The PDK used here is ASAP7 with modified .lib files: the timing, capacitance and power values were changed, while the .lef, .gds and wire RC files are unchanged. All results below are for the modified .lib, and differ from what the original PDK gives.

===== src/rtl/sub_pkg.sv =====
// Shared types and helpers for the multi-cycle subtractor/comparator.
package sub_pkg;
  localparam int unsigned WIDTH_DEF = 32;
  localparam int unsigned CHUNK_DEF = 8;

  typedef enum logic [1:0] {IDLE, RUN, DONE} state_e;

  // Signed overflow of a - b: operands differ in sign and result sign follows b.
  function automatic logic ovf_f(input logic a_msb, input logic b_msb, input logic d_msb);
    return (a_msb ^ b_msb) & (a_msb ^ d_msb);
  endfunction
endpackage


===== src/rtl/full_subtractor.sv =====
// Single-bit full subtractor: d = a - b - bin, with borrow out.
module full_subtractor (
  input  logic a,
  input  logic b,
  input  logic bin,
  output logic d,
  output logic bout
);
  assign d    = a ^ b ^ bin;
  assign bout = (~a & b) | (~(a ^ b) & bin);
endmodule


===== src/rtl/sub_chunk.sv =====
// Combinational CHUNK-bit borrow-ripple subtract slice.
module sub_chunk #(
  parameter int unsigned CHUNK = 8
) (
  input  logic [CHUNK-1:0] a,
  input  logic [CHUNK-1:0] b,
  input  logic             bin,
  output logic [CHUNK-1:0] d,
  output logic             bout
);
  logic [CHUNK:0] brw;

  assign brw[0] = bin;

  for (genvar i = 0; i < CHUNK; i++) begin : g_bit
    full_subtractor u_fs (
      .a    (a[i]),
      .b    (b[i]),
      .bin  (brw[i]),
      .d    (d[i]),
      .bout (brw[i+1])
    );
  end

  assign bout = brw[CHUNK];
endmodule


===== src/rtl/sub_multicycle.sv =====
// Multi-cycle subtractor/comparator: CHUNK bits per clock, LSB chunk first.
//   state | meaning
//   IDLE  | ready for operands
//   RUN   | one slice per cycle, borrow carried in brw_q
//   DONE  | result and flags held until ready_i
module sub_multicycle
  import sub_pkg::*;
#(
  parameter int unsigned WIDTH = WIDTH_DEF,
  parameter int unsigned CHUNK = CHUNK_DEF
) (
  input  logic             clk_i,
  input  logic             rst_ni,
  input  logic             valid_i,
  output logic             ready_o,
  input  logic [WIDTH-1:0] a_i,
  input  logic [WIDTH-1:0] b_i,
  input  logic             borrow_i,
  output logic             valid_o,
  input  logic             ready_i,
  output logic [WIDTH-1:0] d_o,
  output logic             borrow_o,
  output logic             zero_o,
  output logic             ltu_o,
  output logic             lt_o,
  output logic             ovf_o
);
  localparam int unsigned CHUNK_SAFE = (CHUNK == 0) ? 1 : CHUNK;
  localparam int unsigned NCHUNK     = WIDTH / CHUNK_SAFE;
  localparam int unsigned CNT_W      = (NCHUNK > 1) ? $clog2(NCHUNK) : 1;

  if ((CHUNK == 0) || (CHUNK > WIDTH) || ((WIDTH % CHUNK_SAFE) != 0)) begin : g_bad_params
    $error("sub_multicycle: CHUNK must be nonzero and divide WIDTH");
  end

  state_e           state_q, state_d;
  logic [CNT_W-1:0] cnt_q, cnt_d;
  logic [WIDTH-1:0] a_q, a_d, b_q, b_d, d_q, d_d;
  logic             brw_q, brw_d, zacc_q, zacc_d;
  logic             amsb_q, amsb_d, bmsb_q, bmsb_d;
  logic             valid_q, valid_d, borrow_q, borrow_d, zero_q, zero_d;
  logic             ltu_q, ltu_d, lt_q, lt_d, ovf_q, ovf_d;

  logic [CHUNK-1:0] slice_d;
  logic             slice_bout;

  sub_chunk #(.CHUNK(CHUNK)) u_slice (
    .a    (a_q[CHUNK-1:0]),
    .b    (b_q[CHUNK-1:0]),
    .bin  (brw_q),
    .d    (slice_d),
    .bout (slice_bout)
  );

  always_comb begin
    state_d  = state_q;
    cnt_d    = cnt_q;
    a_d      = a_q;
    b_d      = b_q;
    d_d      = d_q;
    brw_d    = brw_q;
    zacc_d   = zacc_q;
    amsb_d   = amsb_q;
    bmsb_d   = bmsb_q;
    valid_d  = valid_q;
    borrow_d = borrow_q;
    zero_d   = zero_q;
    ltu_d    = ltu_q;
    lt_d     = lt_q;
    ovf_d    = ovf_q;
    unique case (state_q)
      IDLE: begin
        if (valid_i) begin
          a_d     = a_i;
          b_d     = b_i;
          brw_d   = borrow_i;
          amsb_d  = a_i[WIDTH-1];
          bmsb_d  = b_i[WIDTH-1];
          cnt_d   = '0;
          zacc_d  = 1'b1;
          state_d = RUN;
        end
      end
      RUN: begin
        a_d    = a_q >> CHUNK;
        b_d    = b_q >> CHUNK;
        d_d    = (d_q >> CHUNK) | (WIDTH'(slice_d) << (WIDTH - CHUNK));
        brw_d  = slice_bout;
        zacc_d = zacc_q & (slice_d == '0);
        if (cnt_q == CNT_W'(NCHUNK - 1)) begin
          // The last slice holds the result MSB, so flags resolve here.
          state_d  = DONE;
          valid_d  = 1'b1;
          borrow_d = slice_bout;
          ltu_d    = slice_bout;
          zero_d   = zacc_d;
          ovf_d    = ovf_f(amsb_q, bmsb_q, slice_d[CHUNK-1]);
          lt_d     = slice_d[CHUNK-1] ^ ovf_d;
        end else begin
          cnt_d = cnt_q + CNT_W'(1);
        end
      end
      DONE: begin
        if (ready_i) begin
          valid_d = 1'b0;
          state_d = IDLE;
        end
      end
      default: state_d = IDLE;
    endcase
  end

  always_ff @(posedge clk_i or negedge rst_ni) begin
    if (!rst_ni) begin
      state_q  <= IDLE;
      cnt_q    <= '0;
      a_q      <= '0;
      b_q      <= '0;
      d_q      <= '0;
      brw_q    <= 1'b0;
      zacc_q   <= 1'b0;
      amsb_q   <= 1'b0;
      bmsb_q   <= 1'b0;
      valid_q  <= 1'b0;
      borrow_q <= 1'b0;
      zero_q   <= 1'b0;
      ltu_q    <= 1'b0;
      lt_q     <= 1'b0;
      ovf_q    <= 1'b0;
    end else begin
      state_q  <= state_d;
      cnt_q    <= cnt_d;
      a_q      <= a_d;
      b_q      <= b_d;
      d_q      <= d_d;
      brw_q    <= brw_d;
      zacc_q   <= zacc_d;
      amsb_q   <= amsb_d;
      bmsb_q   <= bmsb_d;
      valid_q  <= valid_d;
      borrow_q <= borrow_d;
      zero_q   <= zero_d;
      ltu_q    <= ltu_d;
      lt_q     <= lt_d;
      ovf_q    <= ovf_d;
    end
  end

  // Gated with rst_ni so the block never advertises readiness while held in reset.
  assign ready_o  = rst_ni && (state_q == IDLE);
  assign valid_o  = valid_q;
  assign d_o      = d_q;
  assign borrow_o = borrow_q;
  assign zero_o   = zero_q;
  assign ltu_o    = ltu_q;
  assign lt_o     = lt_q;
  assign ovf_o    = ovf_q;
endmodule

===== config.mk =====
export PLATFORM = asap7
export DESIGN_NAME = sub_multicycle
export DESIGN_NICKNAME = d
export VERILOG_FILES = /design/src/rtl/sub_pkg.sv /design/src/rtl/full_subtractor.sv /design/src/rtl/sub_chunk.sv /design/src/rtl/sub_multicycle.sv
export SDC_FILE = /design/constraint.sdc
export NUM_CORES = 1
export LEC_CHECK = 0
export ABC_AREA = 1
export BUFFER_PORTS_ARGS = -buffer_cell BUFx2_ASAP7_75t_R
export CAP_MARGIN = 20
export CELL_PAD_IN_SITES_DETAIL_PLACEMENT = 0
export CELL_PAD_IN_SITES_GLOBAL_PLACEMENT = 1
export CORE_MARGIN = 1
export CORE_UTILIZATION = 40
export CORNER = TC
export CTS_CLUSTER_DIAMETER = 15
export CTS_CLUSTER_SIZE = 16
export DETAILED_ROUTE_END_ITERATION = 12
export PLACE_DENSITY_LB_ADDON = 0.3
export SLEW_MARGIN = 20
export SYNTH_ARGS = -nofsm -noshare
export SYNTH_HDL_FRONTEND = slang
export SYNTH_SLANG_ARGS = --single-unit
export TC_NLDM_LIB_FILES = /design/modified/asap7sc7p5t_AO_RVT_TT_nldm_211120.lib /design/modified/asap7sc7p5t_INVBUF_RVT_TT_nldm_220122.lib /design/modified/asap7sc7p5t_OA_RVT_TT_nldm_211120.lib /design/modified/asap7sc7p5t_SIMPLE_RVT_TT_nldm_211120.lib /design/modified/asap7sc7p5t_SEQ_RVT_TT_nldm_220123.lib

===== constraint.sdc =====
# times in ps, capacitances in fF
create_clock -name clk_i -period 570 [get_ports clk_i]
set_clock_uncertainty 5 [all_clocks]
set_input_delay 57 -clock clk_i [delete_from_list [all_inputs] [get_ports clk_i]]
set_output_delay 57 -clock clk_i [all_outputs]
set_load 1 [all_outputs]

===== asap7_excerpts/config.mk =====
# Some lines of asap7/config.mk
# The design's config.mk overrides what is set with ?=.
export DONT_USE_CELLS          = *x1p*_ASAP7* *xp*_ASAP7*
export DONT_USE_CELLS          += SDF* ICG*
export IO_PLACER_H             ?= M4
export IO_PLACER_V             ?= M5
export PLACE_DENSITY ?= 0.60
export MIN_ROUTING_LAYER       ?= M2
export MIN_CLK_ROUTING_LAYER   ?= M4
export MAX_ROUTING_LAYER       ?= M7

===== asap7_excerpts/tech.lef =====
# Some lines of asap7/lef/asap7_tech_1x_201209.lef
LAYER M2
  TYPE ROUTING ;
  DIRECTION HORIZONTAL ;
  WIDTH 0.018 ;
  PITCH 0.045 0.036 ;
END M2
LAYER M3
  TYPE ROUTING ;
  DIRECTION VERTICAL ;
  PITCH 0.036 ;
  WIDTH 0.018 ;
END M3
LAYER M4
  TYPE ROUTING ;
  DIRECTION HORIZONTAL ;
  PITCH 0.048 ;
  WIDTH 0.024 ;
END M4
LAYER M5
  TYPE ROUTING ;
  DIRECTION VERTICAL ;
  PITCH 0.048 ;
  WIDTH 0.024 ;
END M5
LAYER M6
  TYPE ROUTING ;
  DIRECTION HORIZONTAL ;
  PITCH 0.064 ;
  WIDTH 0.032 ;
END M6
LAYER M7
  TYPE ROUTING ;
  DIRECTION VERTICAL ;
  PITCH 0.064 ;
  WIDTH 0.032 ;
  TYPE ROUTING ;
  DIRECTION VERTICAL ;
END M7
# Some lines of asap7/lef/asap7sc7p5t_28_R_1x_220121a.lef
SITE asap7sc7p5t
  CLASS CORE ;
  SIZE 0.054 BY 0.270 ;
END asap7sc7p5t

===== asap7_excerpts/setRC.tcl =====
# Some lines of asap7/setRC.tcl
# kohm/um and fF/um, for estimates until the routed wires are extracted.
set_layer_rc -layer M2 -resistance 4.62311E-02 -capacitance 1.84542E-01
set_layer_rc -layer M3 -resistance 3.63251E-02 -capacitance 1.53955E-01
set_layer_rc -layer M4 -resistance 2.03083E-02 -capacitance 1.89434E-01
set_layer_rc -layer M5 -resistance 1.93005E-02 -capacitance 1.71593E-01
set_layer_rc -layer M6 -resistance 1.18619E-02 -capacitance 1.76146E-01
set_layer_rc -layer M7 -resistance 1.25311E-02 -capacitance 1.47030E-01
set_wire_rc -signal -resistance 3.23151E-02 -capacitance 1.73323E-01
set_wire_rc -clock -resistance 5.13971E-02 -capacitance 1.44549E-01

===== asap7_excerpts/modified/cells.lib =====
/* modified .lib (not the original values) */
/* Excerpt of the modified library that the flow read. Cells: for some kinds of gate, the type with
   the most instances after synthesis of the first run. Some cells of the worst setup path after
   layout of the first run are included. Some of that path's arcs have their delay table, with only
   the index points near the path's slews and loads. Of an arc's conditions, only those that set its
   delay on the path are kept. Further tables are examples, with their first few index points only.
   Units and nominal conditions, the same in each file, are given once. Everything else is left out.
   */
/* /design/modified/asap7sc7p5t_AO_RVT_TT_nldm_211120.lib (modified) */
library (asap7sc7p5t_AO_RVT_TT_nldm_211120) {
  delay_model : table_lookup;
  capacitive_load_unit (1,ff);
  leakage_power_unit : "1pW";
  time_unit : "1ps";
  voltage_unit : "1V";
  nom_voltage : 0.7;
  lu_table_template (delay_template_7x7_x1) {
    variable_1 : input_net_transition;
    variable_2 : total_output_net_capacitance;
  }
  cell (AO21x1_ASAP7_75t_R) {
    area : 0.08748;
    leakage_power () {
      value : 242.666;
    }
    pin (Y) {
      direction : output;
      function : "(A1 * A2) + (B)";
      max_capacitance : 46.08;
      timing () {
        related_pin : "A1";
        timing_sense : positive_unate;
        timing_type : combinational;
        cell_rise (delay_template_7x7_x1) {
          index_1 ("5, 10, 20");
          index_2 ("0.72, 1.44");
          values ( \
            "25.411, 30.3986", \
            "27.0995, 32.0846", \
            "30.2011, 35.1915" \
          );
        }
      }
    }
    pin (A1) {
      direction : input;
      capacitance : 0.650549;
    }
    pin (A2) {
      direction : input;
      capacitance : 0.666923;
    }
    pin (B) {
      direction : input;
      capacitance : 0.667762;
    }
  }
}
/* /design/modified/asap7sc7p5t_INVBUF_RVT_TT_nldm_220122.lib (modified) */
library (asap7sc7p5t_INVBUF_RVT_TT_nldm_211120) {
  lu_table_template (delay_template_7x7_x1) {
    variable_1 : input_net_transition;
    variable_2 : total_output_net_capacitance;
  }
  cell (BUFx2_ASAP7_75t_R) {
    area : 0.0729;
    leakage_power () {
      value : 160.983;
    }
    pin (Y) {
      direction : output;
      function : "A";
      max_capacitance : 92.16;
      timing () {
        related_pin : "A";
        timing_sense : positive_unate;
        timing_type : combinational;
        cell_rise (delay_template_7x7_x1) {
          index_1 ("5, 10, 20");
          index_2 ("1.44, 2.88, 5.76");
          values ( \
            "17.8247, 21.3145, 27.6032", \
            "19.6957, 23.1122, 29.5161", \
            "23.096, 26.5356, 32.7965" \
          );
        }
      }
    }
    pin (A) {
      direction : input;
      capacitance : 0.491537;
    }
  }
  cell (INVx1_ASAP7_75t_R) {
    area : 0.04374;
    leakage_power () {
      value : 52.6936;
    }
    pin (Y) {
      direction : output;
      function : "!A";
      max_capacitance : 46.08;
      timing () {
        related_pin : "A";
        timing_sense : negative_unate;
        timing_type : combinational;
        cell_fall (delay_template_7x7_x1) {
          index_1 ("10, 20, 40");
          index_2 ("0.72, 1.44, 2.88");
          values ( \
            "6.40181, 8.43247, 12.3145", \
            "8.38806, 11.1007, 15.2734", \
            "11.0133, 14.7928, 20.4041" \
          );
        }
      }
    }
    pin (A) {
      direction : input;
      capacitance : 0.526939;
    }
  }
}
/* /design/modified/asap7sc7p5t_OA_RVT_TT_nldm_211120.lib (modified) */
library (asap7sc7p5t_OA_RVT_TT_nldm_211120) {
  lu_table_template (delay_template_7x7_x1) {
    variable_1 : input_net_transition;
    variable_2 : total_output_net_capacitance;
  }
  power_lut_template (power_template_7x7_x1) {
    variable_1 : input_transition_time;
    variable_2 : total_output_net_capacitance;
  }
  cell (OAI21x1_ASAP7_75t_R) {
    area : 0.11664;
    leakage_power () {
      value : 176.507;
    }
    pin (Y) {
      direction : output;
      function : "(!A1 * !A2) + (!B)";
      max_capacitance : 46.08;
      timing () {
        related_pin : "A1";
        timing_sense : negative_unate;
        timing_type : combinational;
        cell_rise (delay_template_7x7_x1) {
          index_1 ("5, 10, 20");
          index_2 ("0.72, 1.44, 2.88");
          values ( \
            "13.3278, 17.004, 24.3", \
            "15.2847, 18.9978, 26.3399", \
            "19.3438, 23.2497, 30.6172" \
          );
        }
      }
      internal_power () {
        related_pin : "B";
        when : "(!A1 * A2)";
        rise_power (power_template_7x7_x1) {
          index_1 ("5, 10");
          index_2 ("0.72, 1.44");
          values ( \
            "0.323015, 0.326485", \
            "0.313606, 0.31989" \
          );
        }
      }
    }
    pin (A1) {
      direction : input;
      capacitance : 1.20139;
    }
    pin (A2) {
      direction : input;
      capacitance : 1.0287;
    }
    pin (B) {
      direction : input;
      capacitance : 1.35075;
    }
  }
}
/* /design/modified/asap7sc7p5t_SIMPLE_RVT_TT_nldm_211120.lib (modified) */
library (asap7sc7p5t_SIMPLE_RVT_TT_nldm_211120) {
  lu_table_template (delay_template_7x7_x1) {
    variable_1 : input_net_transition;
    variable_2 : total_output_net_capacitance;
  }
  power_lut_template (power_template_7x7_x1) {
    variable_1 : input_transition_time;
    variable_2 : total_output_net_capacitance;
  }
  cell (AND3x1_ASAP7_75t_R) {
    area : 0.08748;
    leakage_power () {
      value : 153.155;
    }
    pin (Y) {
      direction : output;
      function : "(A * B * C)";
      max_capacitance : 46.08;
      timing () {
        related_pin : "A";
        timing_sense : positive_unate;
        timing_type : combinational;
        cell_rise (delay_template_7x7_x1) {
          index_1 ("5, 10");
          index_2 ("0.72, 1.44");
          values ( \
            "22.1222, 25.9425", \
            "23.431, 27.299" \
          );
        }
      }
    }
    pin (A) {
      direction : input;
      capacitance : 0.513087;
    }
    pin (B) {
      direction : input;
      capacitance : 0.481123;
    }
    pin (C) {
      direction : input;
      capacitance : 0.480492;
    }
  }
  cell (FAx1_ASAP7_75t_R) {
    area : 0.20412;
    leakage_power () {
      value : 418.012;
    }
    pin (CON) {
      direction : output;
      function : "(!A * !B) + (!A * !CI) + (!B * !CI)";
      max_capacitance : 46.08;
    }
    pin (SN) {
      direction : output;
      function : "(A * B * !CI) + (A * !B * CI) + (!A * B * CI) + (!A * !B * !CI)";
      max_capacitance : 46.08;
      timing () {
        related_pin : "CI";
        timing_sense : positive_unate;
        timing_type : combinational;
        when : "(!A * B)";
        cell_fall (delay_template_7x7_x1) {
          index_1 ("5, 10, 20, 40");
          index_2 ("0.72, 1.44, 2.88");
          values ( \
            "36.3775, 49.9909, 76.7549", \
            "37.6417, 51.2997, 78.2135", \
            "40.51, 54.1509, 81.4266", \
            "46.8319, 60.3461, 87.5871" \
          );
        }
      }
    }
    pin (A) {
      direction : input;
      capacitance : 1.4433;
    }
    pin (B) {
      direction : input;
      capacitance : 1.5774;
    }
    pin (CI) {
      direction : input;
      capacitance : 1.18062;
    }
  }
  cell (NAND2x1_ASAP7_75t_R) {
    area : 0.08748;
    pin (Y) {
      direction : output;
      function : "(!A) + (!B)";
      max_capacitance : 46.08;
      timing () {
        related_pin : "A";
        timing_sense : negative_unate;
        timing_type : combinational;
        cell_rise (delay_template_7x7_x1) {
          index_1 ("10, 20");
          index_2 ("0.72, 1.44");
          values ( \
            "15.8412, 19.8517", \
            "20.6334, 24.5684" \
          );
        }
        cell_fall (delay_template_7x7_x1) {
          index_1 ("10, 20, 40");
          index_2 ("0.72, 1.44");
          values ( \
            "11.5442, 14.3322", \
            "13.9341, 17.2146", \
            "17.3213, 21.3649" \
          );
        }
      }
    }
    pin (A) {
      direction : input;
      capacitance : 0.891165;
    }
    pin (B) {
      direction : input;
      capacitance : 0.891298;
    }
  }
  cell (NAND2x2_ASAP7_75t_R) {
    area : 0.1458;
    leakage_power () {
      value : 198.893;
    }
    pin (Y) {
      direction : output;
      function : "(!A) + (!B)";
      max_capacitance : 92.16;
      internal_power () {
        related_pin : "B";
        rise_power (power_template_7x7_x1) {
          index_1 ("5, 10, 20");
          index_2 ("1.44, 2.88, 5.76");
          values ( \
            "0.448402, 0.465606, 0.483687", \
            "0.430557, 0.446506, 0.460091", \
            "0.411997, 0.423151, 0.437884" \
          );
        }
      }
    }
    pin (A) {
      direction : input;
      capacitance : 1.72985;
    }
    pin (B) {
      direction : input;
      capacitance : 1.83557;
    }
  }
  cell (NOR2x1_ASAP7_75t_R) {
    area : 0.08748;
    leakage_power () {
      value : 85.3453;
    }
    pin (Y) {
      direction : output;
      function : "(!A * !B)";
      max_capacitance : 46.08;
      timing () {
        related_pin : "B";
        timing_sense : negative_unate;
        timing_type : combinational;
        cell_rise (delay_template_7x7_x1) {
          index_1 ("20, 40, 80");
          index_2 ("0.72, 1.44, 2.88");
          values ( \
            "15.7157, 20.2563, 27.6774", \
            "20.0648, 26.1298, 35.6616", \
            "25.4724, 33.7382, 46.465" \
          );
        }
      }
    }
    pin (A) {
      direction : input;
      capacitance : 0.791074;
    }
    pin (B) {
      direction : input;
      capacitance : 0.803572;
    }
  }
  cell (OR3x1_ASAP7_75t_R) {
    area : 0.08748;
    leakage_power () {
      value : 127.435;
    }
    pin (Y) {
      direction : output;
      function : "(A) + (B) + (C)";
      max_capacitance : 46.08;
    }
    pin (A) {
      direction : input;
      capacitance : 0.544188;
    }
    pin (B) {
      direction : input;
      capacitance : 0.508817;
    }
    pin (C) {
      direction : input;
      capacitance : 0.50908;
    }
  }
  cell (OR4x1_ASAP7_75t_R) {
    area : 0.10206;
    pin (Y) {
      direction : output;
      function : "(A) + (B) + (C) + (D)";
      max_capacitance : 46.08;
      timing () {
        related_pin : "A";
        timing_sense : positive_unate;
        timing_type : combinational;
        cell_fall (delay_template_7x7_x1) {
          index_1 ("10, 20, 40");
          index_2 ("0.72, 1.44, 2.88");
          values ( \
            "27.3373, 30.7558, 36.3087", \
            "29.2947, 32.7208, 38.2517", \
            "34.11, 37.5119, 42.9995" \
          );
        }
      }
    }
    pin (A) {
      direction : input;
      capacitance : 0.548481;
    }
    pin (B) {
      direction : input;
      capacitance : 0.507707;
    }
    pin (C) {
      direction : input;
      capacitance : 0.503955;
    }
    pin (D) {
      direction : input;
      capacitance : 0.521853;
    }
  }
  cell (TIEHIx1_ASAP7_75t_R) {
    area : 0.04374;
    leakage_power () {
      value : 1.14865;
    }
    pin (H) {
      direction : output;
      function : "1";
    }
  }
}
/* /design/modified/asap7sc7p5t_SEQ_RVT_TT_nldm_220123.lib (modified) */
library (asap7sc7p5t_SEQ_RVT_TT_nldm_220123) {
  lu_table_template (delay_template_7x7) {
    variable_1 : input_net_transition;
    variable_2 : total_output_net_capacitance;
  }
  power_lut_template (passive_power_template_7x1) {
    variable_1 : input_transition_time;
  }
  cell (DFFASRHQNx1_ASAP7_75t_R) {
    area : 0.37908;
    leakage_power () {
      value : 493.429;
    }
    pin (QN) {
      direction : output;
      function : "IQN";
      max_capacitance : 46.08;
      timing () {
        related_pin : "CLK";
        timing_sense : non_unate;
        timing_type : rising_edge;
        cell_fall (delay_template_7x7) {
          index_1 ("20, 40");
          index_2 ("0.72, 1.44");
          values ( \
            "81.487, 89.768", \
            "89.5213, 97.8123" \
          );
        }
      }
    }
    pin (CLK) {
      direction : input;
      capacitance : 0.532334;
      internal_power () {
        when : "(!D * !RESETN * !SETN * !QN)";
        rise_power (passive_power_template_7x1) {
          index_1 ("5, 10, 20");
          values ( \
            "0.173559, 0.17167, 0.168498" \
          );
        }
      }
    }
    pin (D) {
      direction : input;
      capacitance : 0.645931;
    }
    pin (RESETN) {
      direction : input;
      capacitance : 0.850758;
    }
    pin (SETN) {
      direction : input;
      capacitance : 1.24137;
    }
    ff (IQN,IQNN) {
      clear : "!SETN";
      clocked_on : "CLK";
      next_state : "!D";
      preset : "!RESETN";
    }
  }
}

Results with the modified .lib:
Cells and area after synthesis of the first run, for the excerpt's cell types --
Cells by type:
- DFFASRHQNx1 | number 109, area 41.320 um^2
- INVx1 | number 104, area 4.549 um^2
- OAI21x1 | number 96, area 11.197 um^2
- OR3x1 | number 51, area 4.461 um^2
- AND3x1 | number 38, area 3.324 um^2
- AO21x1 | number 33, area 2.887 um^2
- NAND2x2 | number 32, area 4.666 um^2
- NAND2x1 | number 22, area 1.925 um^2
- BUFx2 | number 20, area 1.458 um^2
- FAx1 | number 8, area 1.633 um^2
- NOR2x1 | number 4, area 0.350 um^2
- OR4x1 | number 2, area 0.204 um^2
- TIEHIx1 | number 1, area 0.044 um^2
- types not in the excerpt (13) | number 63, area 7.334 um^2
- total | number 583, area 85.351 um^2

Slew, load and delay along the final worst setup path of the first run --
Loads are pin plus wire capacitance. Wire resistance can move a delay away from a plain table lookup.
Launch: path kind reg2reg, launch clock arrival 72.6 ps
Arcs:
- DFFASRHQNx1 | timing arc CLK -> QN, edges rise -> fall, wire delay to the input 0.0 ps, slew at the input 38.4 ps, fanout 1, output load 0.55 fF, cell delay 86.9 ps, output arrival 159.5 ps
- INVx1 | timing arc A -> Y, edges fall -> rise, wire delay to the input 0.0 ps, slew at the input 27.2 ps, fanout 2, output load 3.61 fF, cell delay 21.9 ps, output arrival 181.4 ps
- FAx1 | timing arc B -> CON, edges rise -> fall, wire delay to the input 0.4 ps, slew at the input 31.3 ps, fanout 1, output load 1.58 fF, cell delay 28.9 ps, output arrival 210.7 ps
- FAx1 | timing arc A -> CON, edges fall -> rise, wire delay to the input 0.1 ps, slew at the input 36.8 ps, fanout 1, output load 0.57 fF, cell delay 26.7 ps, output arrival 237.5 ps
- INVx1 | timing arc A -> Y, edges rise -> fall, wire delay to the input 0.0 ps, slew at the input 38.0 ps, fanout 1, output load 1.47 fF, cell delay 14.5 ps, output arrival 252.0 ps
- FAx1 | timing arc A -> CON, edges fall -> rise, wire delay to the input 0.0 ps, slew at the input 15.9 ps, fanout 1, output load 0.57 fF, cell delay 21.4 ps, output arrival 273.4 ps
- INVx1 | timing arc A -> Y, edges rise -> fall, wire delay to the input 0.0 ps, slew at the input 38.1 ps, fanout 1, output load 1.46 fF, cell delay 14.5 ps, output arrival 287.9 ps
- FAx1 | timing arc A -> CON, edges fall -> rise, wire delay to the input 0.0 ps, slew at the input 15.8 ps, fanout 1, output load 0.57 fF, cell delay 21.3 ps, output arrival 309.3 ps
- INVx1 | timing arc A -> Y, edges rise -> fall, wire delay to the input 0.0 ps, slew at the input 38.4 ps, fanout 1, output load 1.61 fF, cell delay 15.1 ps, output arrival 324.4 ps
- FAx1 | timing arc A -> CON, edges fall -> rise, wire delay to the input 0.1 ps, slew at the input 16.9 ps, fanout 1, output load 0.58 fF, cell delay 21.7 ps, output arrival 346.2 ps
- INVx1 | timing arc A -> Y, edges rise -> fall, wire delay to the input 0.0 ps, slew at the input 39.1 ps, fanout 1, output load 1.48 fF, cell delay 14.7 ps, output arrival 361.0 ps
- FAx1 | timing arc A -> CON, edges fall -> rise, wire delay to the input 0.1 ps, slew at the input 16.2 ps, fanout 1, output load 0.57 fF, cell delay 21.5 ps, output arrival 382.6 ps
- INVx1 | timing arc A -> Y, edges rise -> fall, wire delay to the input 0.0 ps, slew at the input 39.1 ps, fanout 1, output load 1.50 fF, cell delay 14.8 ps, output arrival 397.4 ps
- FAx1 | timing arc A -> CON, edges fall -> rise, wire delay to the input 0.1 ps, slew at the input 16.3 ps, fanout 1, output load 0.56 fF, cell delay 21.4 ps, output arrival 418.9 ps
- INVx1 | timing arc A -> Y, edges rise -> fall, wire delay to the input 0.0 ps, slew at the input 38.1 ps, fanout 1, output load 1.39 fF, cell delay 14.1 ps, output arrival 433.1 ps
- FAx1 | timing arc CI -> SN, edges fall -> fall, wire delay to the input 0.1 ps, slew at the input 15.5 ps, fanout 2, output load 1.60 fF, cell delay 55.6 ps, output arrival 488.8 ps
- NOR2x1 | timing arc B -> Y, edges fall -> rise, wire delay to the input 0.1 ps, slew at the input 51.2 ps, fanout 1, output load 0.90 fF, cell delay 23.3 ps, output arrival 512.2 ps
- NAND2x1 | timing arc A -> Y, edges rise -> fall, wire delay to the input 0.0 ps, slew at the input 28.1 ps, fanout 2, output load 1.40 fF, cell delay 18.7 ps, output arrival 530.9 ps
- OR4x1 | timing arc A -> Y, edges fall -> fall, wire delay to the input 0.1 ps, slew at the input 21.1 ps, fanout 1, output load 0.96 fF, cell delay 30.7 ps, output arrival 561.6 ps
- NAND2x1 | timing arc A -> Y, edges fall -> rise, wire delay to the input 0.1 ps, slew at the input 14.2 ps, fanout 1, output load 0.82 fF, cell delay 18.4 ps, output arrival 580.1 ps
At the end point: arrival time 580.2 ps, data required time 613.1 ps, path slack 32.9 ps

Results with the modified .lib:
==> flow_summary.toml, run 1 <==
[status]
status = "finished clean"

[sta]
finalSetupTns_ps = 0
hold_viol_final = 0
worst_slew_pin_slew_ps = 216.3
finalCriticalPeriod_ps = 537.1
postLayoutSetupSlackWorst_ps = 32.88
drv_slew = 0
relSlewSlack_pct = 32.41
finalCritPeriodShare_pct = 94.23
rsz0062_at_grt = "false"
setup_viol = 0
fmax_ghz = 1.862

[layout]
multi_input_area_um2 = 34.98
post-route-util_pct = 50.76
drive_above_1_share_pct = 29.25
fill_cells = 1107
diodes = 0
area_growth_pct = 24.09
register_area_um2 = 41.32
final_nets = 920

[worst_setup_path]
path_buf_inv = 7
start_kind = "flop"
cpPeakStageDelay_ps = 87
reg2regPathDepth = 19
path_cells = "INVx1 > FAx1 > FAx1 > INVx1 > FAx1 > INVx1 > FAx1 > INVx1 > FAx1 > INVx1 > FAx1 > INVx1 > FAx1 > INVx1 > FAx1 > NOR2x1 > NAND2x1 > OR4x1 > NAND2x1"
cp_max_fo = 2
worst-path-stages = 19
rr_endpoint = "zacc_q"
crit_start = "a_q[0]"
worst_path_dominant_cell_family = "adder cells"
cp-end-kind = "flop"
arrival_ps = 580
path_common_cell = "FAx1"
timing.rr.start = "a_q[0]"
crit_required_ps = 613
crit_type = "reg -> reg"
crit_slowest_cell = "DFFASRHQNx1"
rrSetupSlack_ps = 33
endpoint = "zacc_q"

[power_and_ir_drop]
power.share.combinational_pct = 66.6
switchingPower_uw = 651.5
peakVddDrop_mv = 4.927
p_sw_share_pct = 50.99
clockPowerShare_pct = 11.1
power_density_nw_per_um2 = 12060
pwr-share-seq_pct = 22.2
p_int_uw = 626.1
p_leak_nw = 91.37

[route]
drt_iter0_drc = 132
wl_per_cell_um = 1.817
drc = 0
vias = 5888
drtPass1Iterations = 3
drt_wl_total_mm = 1.733
routed_via_density = 6.172
antenna_left = 0

[floorplan]
dieArea_um2 = 275.8
io_pins = 108
core_um2 = 208.6
start_util_pct = 40.91
placementRows = 53
fp.dieW_um = 16.61
chipHeight_um = 16.61

[clock_tree]
clk_latency_ps = 76
clock-sinks = 109
cts_buffers = 9
clockBufferDepth = 2
clockRootBuffer = "BUFx4"
path_clk_slew_ps = 39
cts_resized = 0
cts_setup_buffers = 0
cts_tree = "done"
cts_max_level = 3

[logic_synthesis]
synth-seq-cells = 109
synth_cell_types = 26
synth.avg_cell_area_um2 = 0.1464
synth_warnings = 1
seq_area_frac_synth_pct = 48.41
syn_area_um2 = 85.35
syn_inst = 583

[global_routing]
grt_pass1_vias = 5706
overflow = 0
grt_usage_pct = 7.947
grt_pass1_wl_mm = 2.875
grt_max_degree = 71

[place]
globalplace.congestion = 0.5428
dp_hpwl_mm = 1.201
dp_slack_ps = 24.43
io_buffers = 107

[flow_run]
drv_cap = 0

[min_path]
worst_hold_path_type = "in -> reg"
cells in the final DEF, fill, tap and decap left out, drive strengths merged:
| cell type | count |
|---|---|
| OAI21 | 96 |
| AO22 | 14 |
| OR4 | 2 |
| NOR2 | 4 |
| AND2 | 10 |
| BUF | 192 |
| INV | 107 |
| OR2 | 1 |
| AO21 | 33 |
| OA21 | 2 |
| NAND2 | 54 |
| DFFASRHQN | 109 |
| AND3 | 38 |
| OR3 | 51 |
| OAI22 | 1 |
| AOI21 | 9 |
| FA | 8 |
| CKINVDC | 7 |
| MAJ | 1 |
| TIEHI | 109 |
worst min path at each step:
| stage | start | end | slack, ps | depth (start not counted) |
|---|---|---|---|---|
| global route | ready_i | state_q[1] | 2 | 4 |
| detailed placement | rst_ni | b_q[9] | 64 | 1 |
| global placement | rst_ni | b_q[9] | 64 | 1 |
| CTS | ready_i | state_q[1] | 3 | 4 |
| finish | ready_i | state_q[1] | 7 | 4 |
| floorplan | rst_ni | a_q[0] | 22 | 0 |
cells in the mapped netlist:
cell type / n / area, µm²
AND2x2: 10 / 0.8748
AND3x1: 38 / 3.324
AO21x1: 33 / 2.887
AO22x1: 14 / 1.837
AOI21x1: 9 / 1.050
BUFx12f: 3 / 0.7873
BUFx2: 20 / 1.458
BUFx3: 10 / 0.8748
BUFx4f: 6 / 0.6998
BUFx6f: 3 / 0.4374
DFFASRHQNx1: 109 / 41.32
FAx1: 8 / 1.633
INVx1: 104 / 4.549
INVx2: 1 / 0.05832
INVx3: 2 / 0.1458
MAJx2: 1 / 0.1312
NAND2x1: 22 / 1.925
NAND2x2: 32 / 4.666
NOR2x1: 4 / 0.3499
OA21x2: 2 / 0.2041
OAI21x1: 96 / 11.20
OAI22x1: 1 / 0.1458
OR2x2: 1 / 0.08748
OR3x1: 51 / 4.461
OR4x1: 2 / 0.2041
TIEHIx1: 1 / 0.04374
power groups by stage:
| stage | Clock, mW | Sequential, mW | Combinational (mW) |
|---|---|---|---|
| 6_report | 0.142 | 0.284 | 0.851 |
| 5_1_grt | 0.152 | 0.290 | 0.902 |
| 3_3_place_gp | 0 | 0.289 | 0.841 |
| 3_5_place_dp | 0 | 0.290 | 0.848 |
| 4_1_cts | 0.145 | 0.285 | 0.858 |
| 2_1_floorplan | 0 | 0.285 | 0.773 |
layout make-up:
type                            instances  share of cell area (%)
Clock buffer                            9                  0.8673
Clock inverter                          7                   2.285
Inverter                              107                   4.488
Multi-Input combinational cell        324                   33.03
Sequential cell                       109                   39.01
Tap cell                              106                   2.919
Tie cell                              109                   4.502
Timing Repair Buffer                  183                   12.90
worst min-delay path, cell delays in order:
cell and delay [ps]:
BUFx2 13, BUFx2 18, OR3x1 14, NAND2x1 11
metal layers:
layer  global-route usage (%)  vias to the layer above  wire length, µm
M1                          -                     2261                -
M2                      19.03                     3238              692
M7                          0                        -                0
M5                      2.359                        0               62
M6                          0                        0                0
M3                      15.68                      315              866
M4                      1.829                       74              111
flip-flops by register name, indices dropped and copies added (netlist names):
register and count:
brw_q 1, cnt_q 2, d_o 32, b_q 32, bmsb_q 1, amsb_q 1
zacc_q 1, lt_o 1, state_q 2, a_q 32, ovf_o 1, valid_o 1
ltu_o 1, zero_o 1
timing repair:
item,CTS,global route
hold endpoints to repair,105,0
hold buffers,68,0
endpoints found under the setup margin,0,2
kinds of logic after synthesis:
group                      count (synthesis)  synth area share [%]
DFF                                      109                 48.41
AOI/OAI and AO/OA                        155                 20.29
and+or+nand+nor                          160                 18.62
other                                      1               0.05125
adders and majority gates                  9                 2.067
buffers and inverters                    149                 10.56
per-stage QoR:
step                      std cells  hold slack [ps]  instance area (µm²)  power, mW
after CTS                       954            3.137                105.9      1.288
after floorplan                 691            21.95                90.08      1.058
after detailed placement        870            64.45                97.61      1.138
final                           954            6.561                105.9      1.278
after global routing            954            1.671                105.9      1.344
after global placement          870            63.84                97.61      1.130
No activity file was read; power rests on OpenSTA's default activity.
==> inputs of run 2 (changes only) <==
Settings changed: CORE_MARGIN 1 to 0.5, GPL_ROUTABILITY_DRIVEN set to 0, SYNTH_HIERARCHICAL set to 1, SYNTH_MINIMUM_KEEP_SIZE set to 0.
Results with the modified .lib:
==> run 2 against run 1 <==
Effect of this change: combinational power fell by 0.8%; area after synthesis fell by 1.2%; sequential share of layout area fell by 0.054 points; flip-flop and latch count did not move; synthesized cell count rose by 2.6%; non-clock buffer count rose by 14; worst hold slack got worse by 2.8 ps; design area rose by 0.14%; power fell by 0.95%; setup slack improved by 7.1 ps; die area fell by 13%; first-iteration DRC count rose by 42%; largest cell class unchanged; highest routed layer unchanged.
==> flow_summary.toml, run 2 <==
[worst_setup_path]
cp_max_fo = 2
cpPeakStageDelay_ps = 86
start_kind = "flop"
cp-end-kind = "flop"
crit_required_ps = 610
path_buf_inv = 10
crit_slowest_cell = "DFFASRHQNx1"
crit_type = "reg -> reg"
arrival_ps = 571
rrSetupSlack_ps = 40
reg2regPathDepth = 21
worst_path_dominant_cell_family = "adder cells"
path_cells = "INVx1 > INVx3 > FAx1 > INVx3 > FAx1 > INVx3 > FAx1 > INVx3 > FAx1 > INVx3 > FAx1 > INVx3 > FAx1 > INVx3 > FAx1 > INVx3 > FAx1 > INVx1 > NAND2x1 > OR4x1 > NAND2x1"
timing.rr.start = "a_q[0]"
rr_endpoint = "zacc_q"

[power_and_ir_drop]
p_sw_share_pct = 50.51
p_int_uw = 626.2
pwr-share-seq_pct = 22.6
power_density_nw_per_um2 = 11930
peakVddDrop_mv = 5.635
power.share.combinational_pct = 66.7
clockPowerShare_pct = 10.7
switchingPower_uw = 639.3
p_leak_nw = 89.26
total_power_mw = 1.266

[sta]
fin_hold_ws_ps = 3.721
rsz0062_at_grt = "false"
worst_slew_pin_slew_ps = 215.0
finalCriticalPeriod_ps = 530.0
hold_viol_final = 0
drv_slew = 0
finalSetupTns_ps = 0
relSlewSlack_pct = 32.80
finalCritPeriodShare_pct = 92.99
fmax_ghz = 1.887
postLayoutSetupSlackWorst_ps = 39.95
setup_viol = 0

[layout]
post-route-util_pct = 51.21
area_growth_pct = 25.74
mostFrequentLayoutCells = "BUFx2, DFFASRHQNx1, TIEHIx1, INVx1, OAI21x1"
final_nets = 952
final_common_cell = "BUFx2"
diodes = 0
fill_cells = 1134
drive_above_1_share_pct = 27.50

[route]
drt-m2-wl_um = 637
vias = 5919
drt_iter0_drc = 188
drc = 0
m3_length_um = 830
wl_per_cell_um = 1.637
wl_m4_um = 110
antenna_left = 0
routed_via_density = 6.003
drtPass1Iterations = 3
drt_wl_total_mm = 1.614

[logic_synthesis]
yosysTopAreaCell = "DFFASRHQNx1"
synth-seq-cells = 109
synth.avg_cell_area_um2 = 0.1410
synth.area.top_cells = "DFFASRHQNx1, OAI21x1, NAND2x1"
syn_area_um2 = 84.35
synth-async-reset-ratio_pct = 100.0
synth_top_area_share_pct = 48.99
seq_area_frac_synth_pct = 48.99
syn_inst = 598
synth-main-ff-cell = "DFFASRHQNx1"
yosysMostFrequentCell = "DFFASRHQNx1"
ys_top_cells_by_count = "DFFASRHQNx1, INVx1, OAI21x1"
synth_warnings = 41
synth_cell_types = 25

[global_routing]
overflow = 0
grt_pass1_wl_mm = 2.715
grt_max_degree = 68
grt_usage_pct = 8.626
grt_pass1_vias = 5694

[floorplan]
start_util_pct = 40.73
dieArea_um2 = 240.9
placementRows = 53
chipHeight_um = 15.52
core_um2 = 207.1
fp.dieW_um = 15.52
io_pins = 108

[clock_tree]
clk_latency_ps = 72
clockRootBuffer = "BUFx4"
clock-sinks = 109
cts_max_level = 3
cts_tree = "done"
cts_buffers = 9
clockBufferDepth = 2
path_clk_slew_ps = 35

[status]
status = "finished clean"

[place]
dp_slack_ps = 45.63
io_buffers = 107
dp_hpwl_mm = 1.122

[min_path]
worst_hold_path_type = "in -> reg"
hold_start = "b_i[28]"
min_to = "b_q[28]"
hold-path-cell-count = 4

[flow_run]
drv_cap = 0
[run 2: cell types whose count changed after synthesis, sizes merged, moves of 2 or more]
| cell | previous run | this run |
|---|---|---|
| AND2 | 10 | 1 |
| INV | 107 | 125 |
| OAI21 | 96 | 106 |
| OR3 | 51 | 38 |
| AO22 | 14 | 0 |
| BUF | 42 | 39 |
| OAI22 | 1 | 15 |
| OR2 | 1 | 3 |
| NOR2 | 4 | 2 |
| NAND2 | 54 | 77 |
| AOI21 | 9 | 1 |
[run 2: layout make-up]
class	count	area, µm²	area share [%]
clock buffer	11	1.210	1.141
tie	109	4.768	4.495
timing repair buffer	197	14.73	13.89
clock inverter	5	1.414	1.334
sequential	109	41.32	38.96
multi-input combinational	324	33.53	31.62
tap	106	3.091	2.914
inverter	125	5.992	5.650
[run 2: worst max-delay path by stage]
stage                start      to  slack, ps  depth (start not counted)
global route        a_q[0]  zacc_q         13                         21
CTS                 a_q[0]  zacc_q         38                         21
global placement    a_q[0]  zacc_q         50                         21
detailed placement  a_q[0]  zacc_q         46                         21
floorplan           a_q[0]  zacc_q         38                         21
finish              a_q[0]  zacc_q         40                         21
[run 2: per-layer routing]
metal	up-vias	track usage, %	share of wire (%)
M2	3255	20.76	39
M4	55	1.853	6.8
M1	2310	-	-
M3	299	17.48	51
M5	0	2.225	2.2
M6	0	0	0
M7	-	0	0
[run 2: worst reg2reg max path, stage delays in order (launching register included)]
cell and delay [ps]:
DFFASRHQNx1 86, INVx1 18, INVx3 8, FAx1 27, INVx3 9, FAx1 26, INVx3 9, FAx1 27
INVx3 9, FAx1 27, INVx3 9, FAx1 28, INVx3 9, FAx1 26, INVx3 9, FAx1 27
INVx3 9, FAx1 50, INVx1 18, NAND2x1 16, OR4x1 34, NAND2x1 16
[run 2: metrics by stage]
step	cell area (µm²)	cells
3_3_place_gp	97.67	891
4_1_cts	105.8	982
6_report	106.1	986
3_5_place_dp	97.67	891
2_1_floorplan	89.07	706
5_1_grt	106.1	986
[run 2: cells by family after synthesis]
logic type,share of synthesized area [%]
and+or+nand+nor,16.72
adders and majority gates,2.092
AOI/OAI and AO/OA,20.95
other,0.05186
buffers and inverters,11.20
DFF,48.99
[run 2: power by group through the flow]
stage / Clock [mW] / Combinational (mW) / Sequential, mW
floorplan: 0 / 0.747 / 0.287
global route: 0.145 / 0.899 / 0.292
global placement: 0 / 0.835 / 0.291
CTS: 0.138 / 0.852 / 0.288
finish: 0.135 / 0.844 / 0.287
detailed placement: 0 / 0.840 / 0.293
[run 2: repair_timing]
action,CTS,global route
setup buffers,0,0
hold endpoints to repair,115,6
resized for setup,0,0
hold buffers,75,4
==> inputs of run 3 (changes only) <==
Settings changed: PLACE_DENSITY set to 0.76, PLACE_DENSITY_LB_ADDON 0.3 to not set.
Results with the modified .lib:
==> run 3 against run 2 <==
Effect of this change: the flow now finishes with violations (negative hold slack); setup slack better by 5.9 ps; clock power down 12%; critical path depth unchanged; sequential share of layout area up 0.29 points; routed wire length down 1.8%; non-clock buffer count down 1; register-to-register slack better by 6 ps; critical path type unchanged; critical endpoint unchanged; largest cell class unchanged; highest routed layer unchanged.
==> flow_summary.toml, run 3 (synthesized netlist as in run 2, its figures left out) <==
[sta]
hold_viol_final = 3
setup_viol = 0
finalCritPeriodShare_pct = 91.95
finalSetupTns_ps = 0
fmax_ghz = 1.908
fin_hold_ws_ps = -5.414
drv_slew = 0
finalCriticalPeriod_ps = 524.1
rsz0062_at_grt = "false"
relSlewSlack_pct = 37.06
worst_slew_pin_slew_ps = 201.4

[floorplan]
chipHeight_um = 15.52
dieArea_um2 = 240.9
fp.dieW_um = 15.52
io_pins = 108
core_um2 = 207.1
placementRows = 53
start_util_pct = 40.73

[worst_setup_path]
crit_type = "reg -> reg"
crit_required_ps = 609
worst_path_dominant_cell_family = "adder cells"
cpPeakStageDelay_ps = 85
arrival_ps = 563
path_cells = "INVx1 > INVx3 > FAx1 > INVx3 > FAx1 > INVx3 > FAx1 > INVx3 > FAx1 > INVx3 > FAx1 > INVx3 > FAx1 > INVx3 > FAx1 > INVx3 > FAx1 > INVx1 > NAND2x1 > OR4x1 > NAND2x1"
path_buf_inv = 10
start_kind = "flop"
crit_slowest_cell = "DFFASRHQNx1"
cp-end-kind = "flop"
cp_max_fo = 2

[layout]
area_growth_pct = 24.82
drive_above_1_share_pct = 27.22
diodes = 0
final_nets = 951
fin_cells = 984
mostFrequentLayoutCells = "BUFx2, DFFASRHQNx1, TIEHIx1, INVx1, OAI21x1"
fill_cells = 1135
final_common_cell = "BUFx2"

[place]
io_buffers = 107
place_inst = 892
dp_hpwl_mm = 1.115

[route]
drt-m2-wl_um = 604
drc = 0
drt_wl_total_mm = 1.585
routed_via_density = 5.916
m3_length_um = 842
wl_m4_um = 103
antenna_left = 0
drt_iter0_drc = 102
wl_per_cell_um = 1.611
drtPass1Iterations = 3
vias = 5821

[global_routing]
grt_max_degree = 58
grt_pass1_wl_mm = 2.616
overflow = 0
grt_pass1_vias = 5618
grt_usage_pct = 8.331

[power_and_ir_drop]
peakVddDrop_mv = 3.636
power_density_nw_per_um2 = 11890
p_leak_nw = 88.60

[clock_tree]
clockRootBuffer = "BUFx4"
clk_latency_ps = 74
cts_buffers = 9
postCtsHoldBufs = 63
clock-sinks = 109
path_clk_slew_ps = 35
cts_tree = "done"
cts_max_level = 3
cts_setup_buffers = 0
clockBufferDepth = 2
cts_resized = 0

[flow_run]
drv_cap = 0

[status]
status = "finished, violations left"
violations = "negative hold slack"

[min_path]
worst_hold_path_type = "in -> async"
==> run 3: changes by cell type in the layout (fill, tap and decap cells not counted) <==
cell | before | now
CKINVDCx5p33 | 2 | 1
BUFx2 | 185 | 183
BUFx6f | 5 | 3
CKINVDCx10 | 1 | 0
INVx5 | 0 | 2
INVx1 | 106 | 107
BUFx3 | 8 | 9
==> run 3: cell type report <==
| type | instances | area [µm²] | area share [%] |
|---|---|---|---|
| tie cells | 109 | 4.768 | 4.528 |
| clock buffers | 9 | 0.9185 | 0.8725 |
| clock inverters | 6 | 0.9914 | 0.9417 |
| multi-input cells | 324 | 33.53 | 31.85 |
| flip-flops and latches | 109 | 41.32 | 39.25 |
| repair buffers | 196 | 14.67 | 13.93 |
| inverters | 125 | 5.992 | 5.692 |
| well taps | 106 | 3.091 | 2.936 |
==> run 3: final timing paths <==
check,to,depth (start not counted),slack [ps],start
setup / recovery,zacc_q,21,46,a_q[0]
hold / removal,valid_o,2,-5,rst_ni
setup reg to reg,zacc_q,21,46,a_q[0]
hold reg to reg,b_q[25],1,76,b_q[25]
max in group asynchronous,a_q[10],3,413,rst_ni
min in group clk_i,b_q[3],3,4,b_i[3]
==> run 3: power by group <==
| part | switching [mW] | internal (mW) |
|---|---|---|
| Sequential | 0.0419 | 0.246 |
| Clock | 0.0829 | 0.0362 |
| Combinational | 0.511 | 0.333 |
==> run 3: per-layer routing <==
metal,vias up,part of all wire (%),global-route usage [%]
M5,0,2.1,1.652
M7,-,0,0
M1,2307,-,-
M3,250,53,17.59
M4,51,6.5,2.552
M2,3213,38,18.85
M6,0,0,0
==> run 3: through the flow <==
step | power [mW] | setup WS, ps | hold slack, ps | util (%) | area [µm²]
2_1_floorplan | 1.035 | 37.75 | 21.95 | - | 89.07
3_3_place_gp | 1.126 | 49.54 | 68.00 | 47.21 | 97.76
3_5_place_dp | 1.134 | 50.70 | 67.13 | 47.21 | 97.76
4_1_cts | 1.260 | 43.50 | 0.1808 | 50.35 | 104.3
5_1_grt | 1.317 | 22.78 | 0.1240 | 50.84 | 105.3
6_report | 1.251 | 45.87 | -5.414 | 50.84 | 105.3
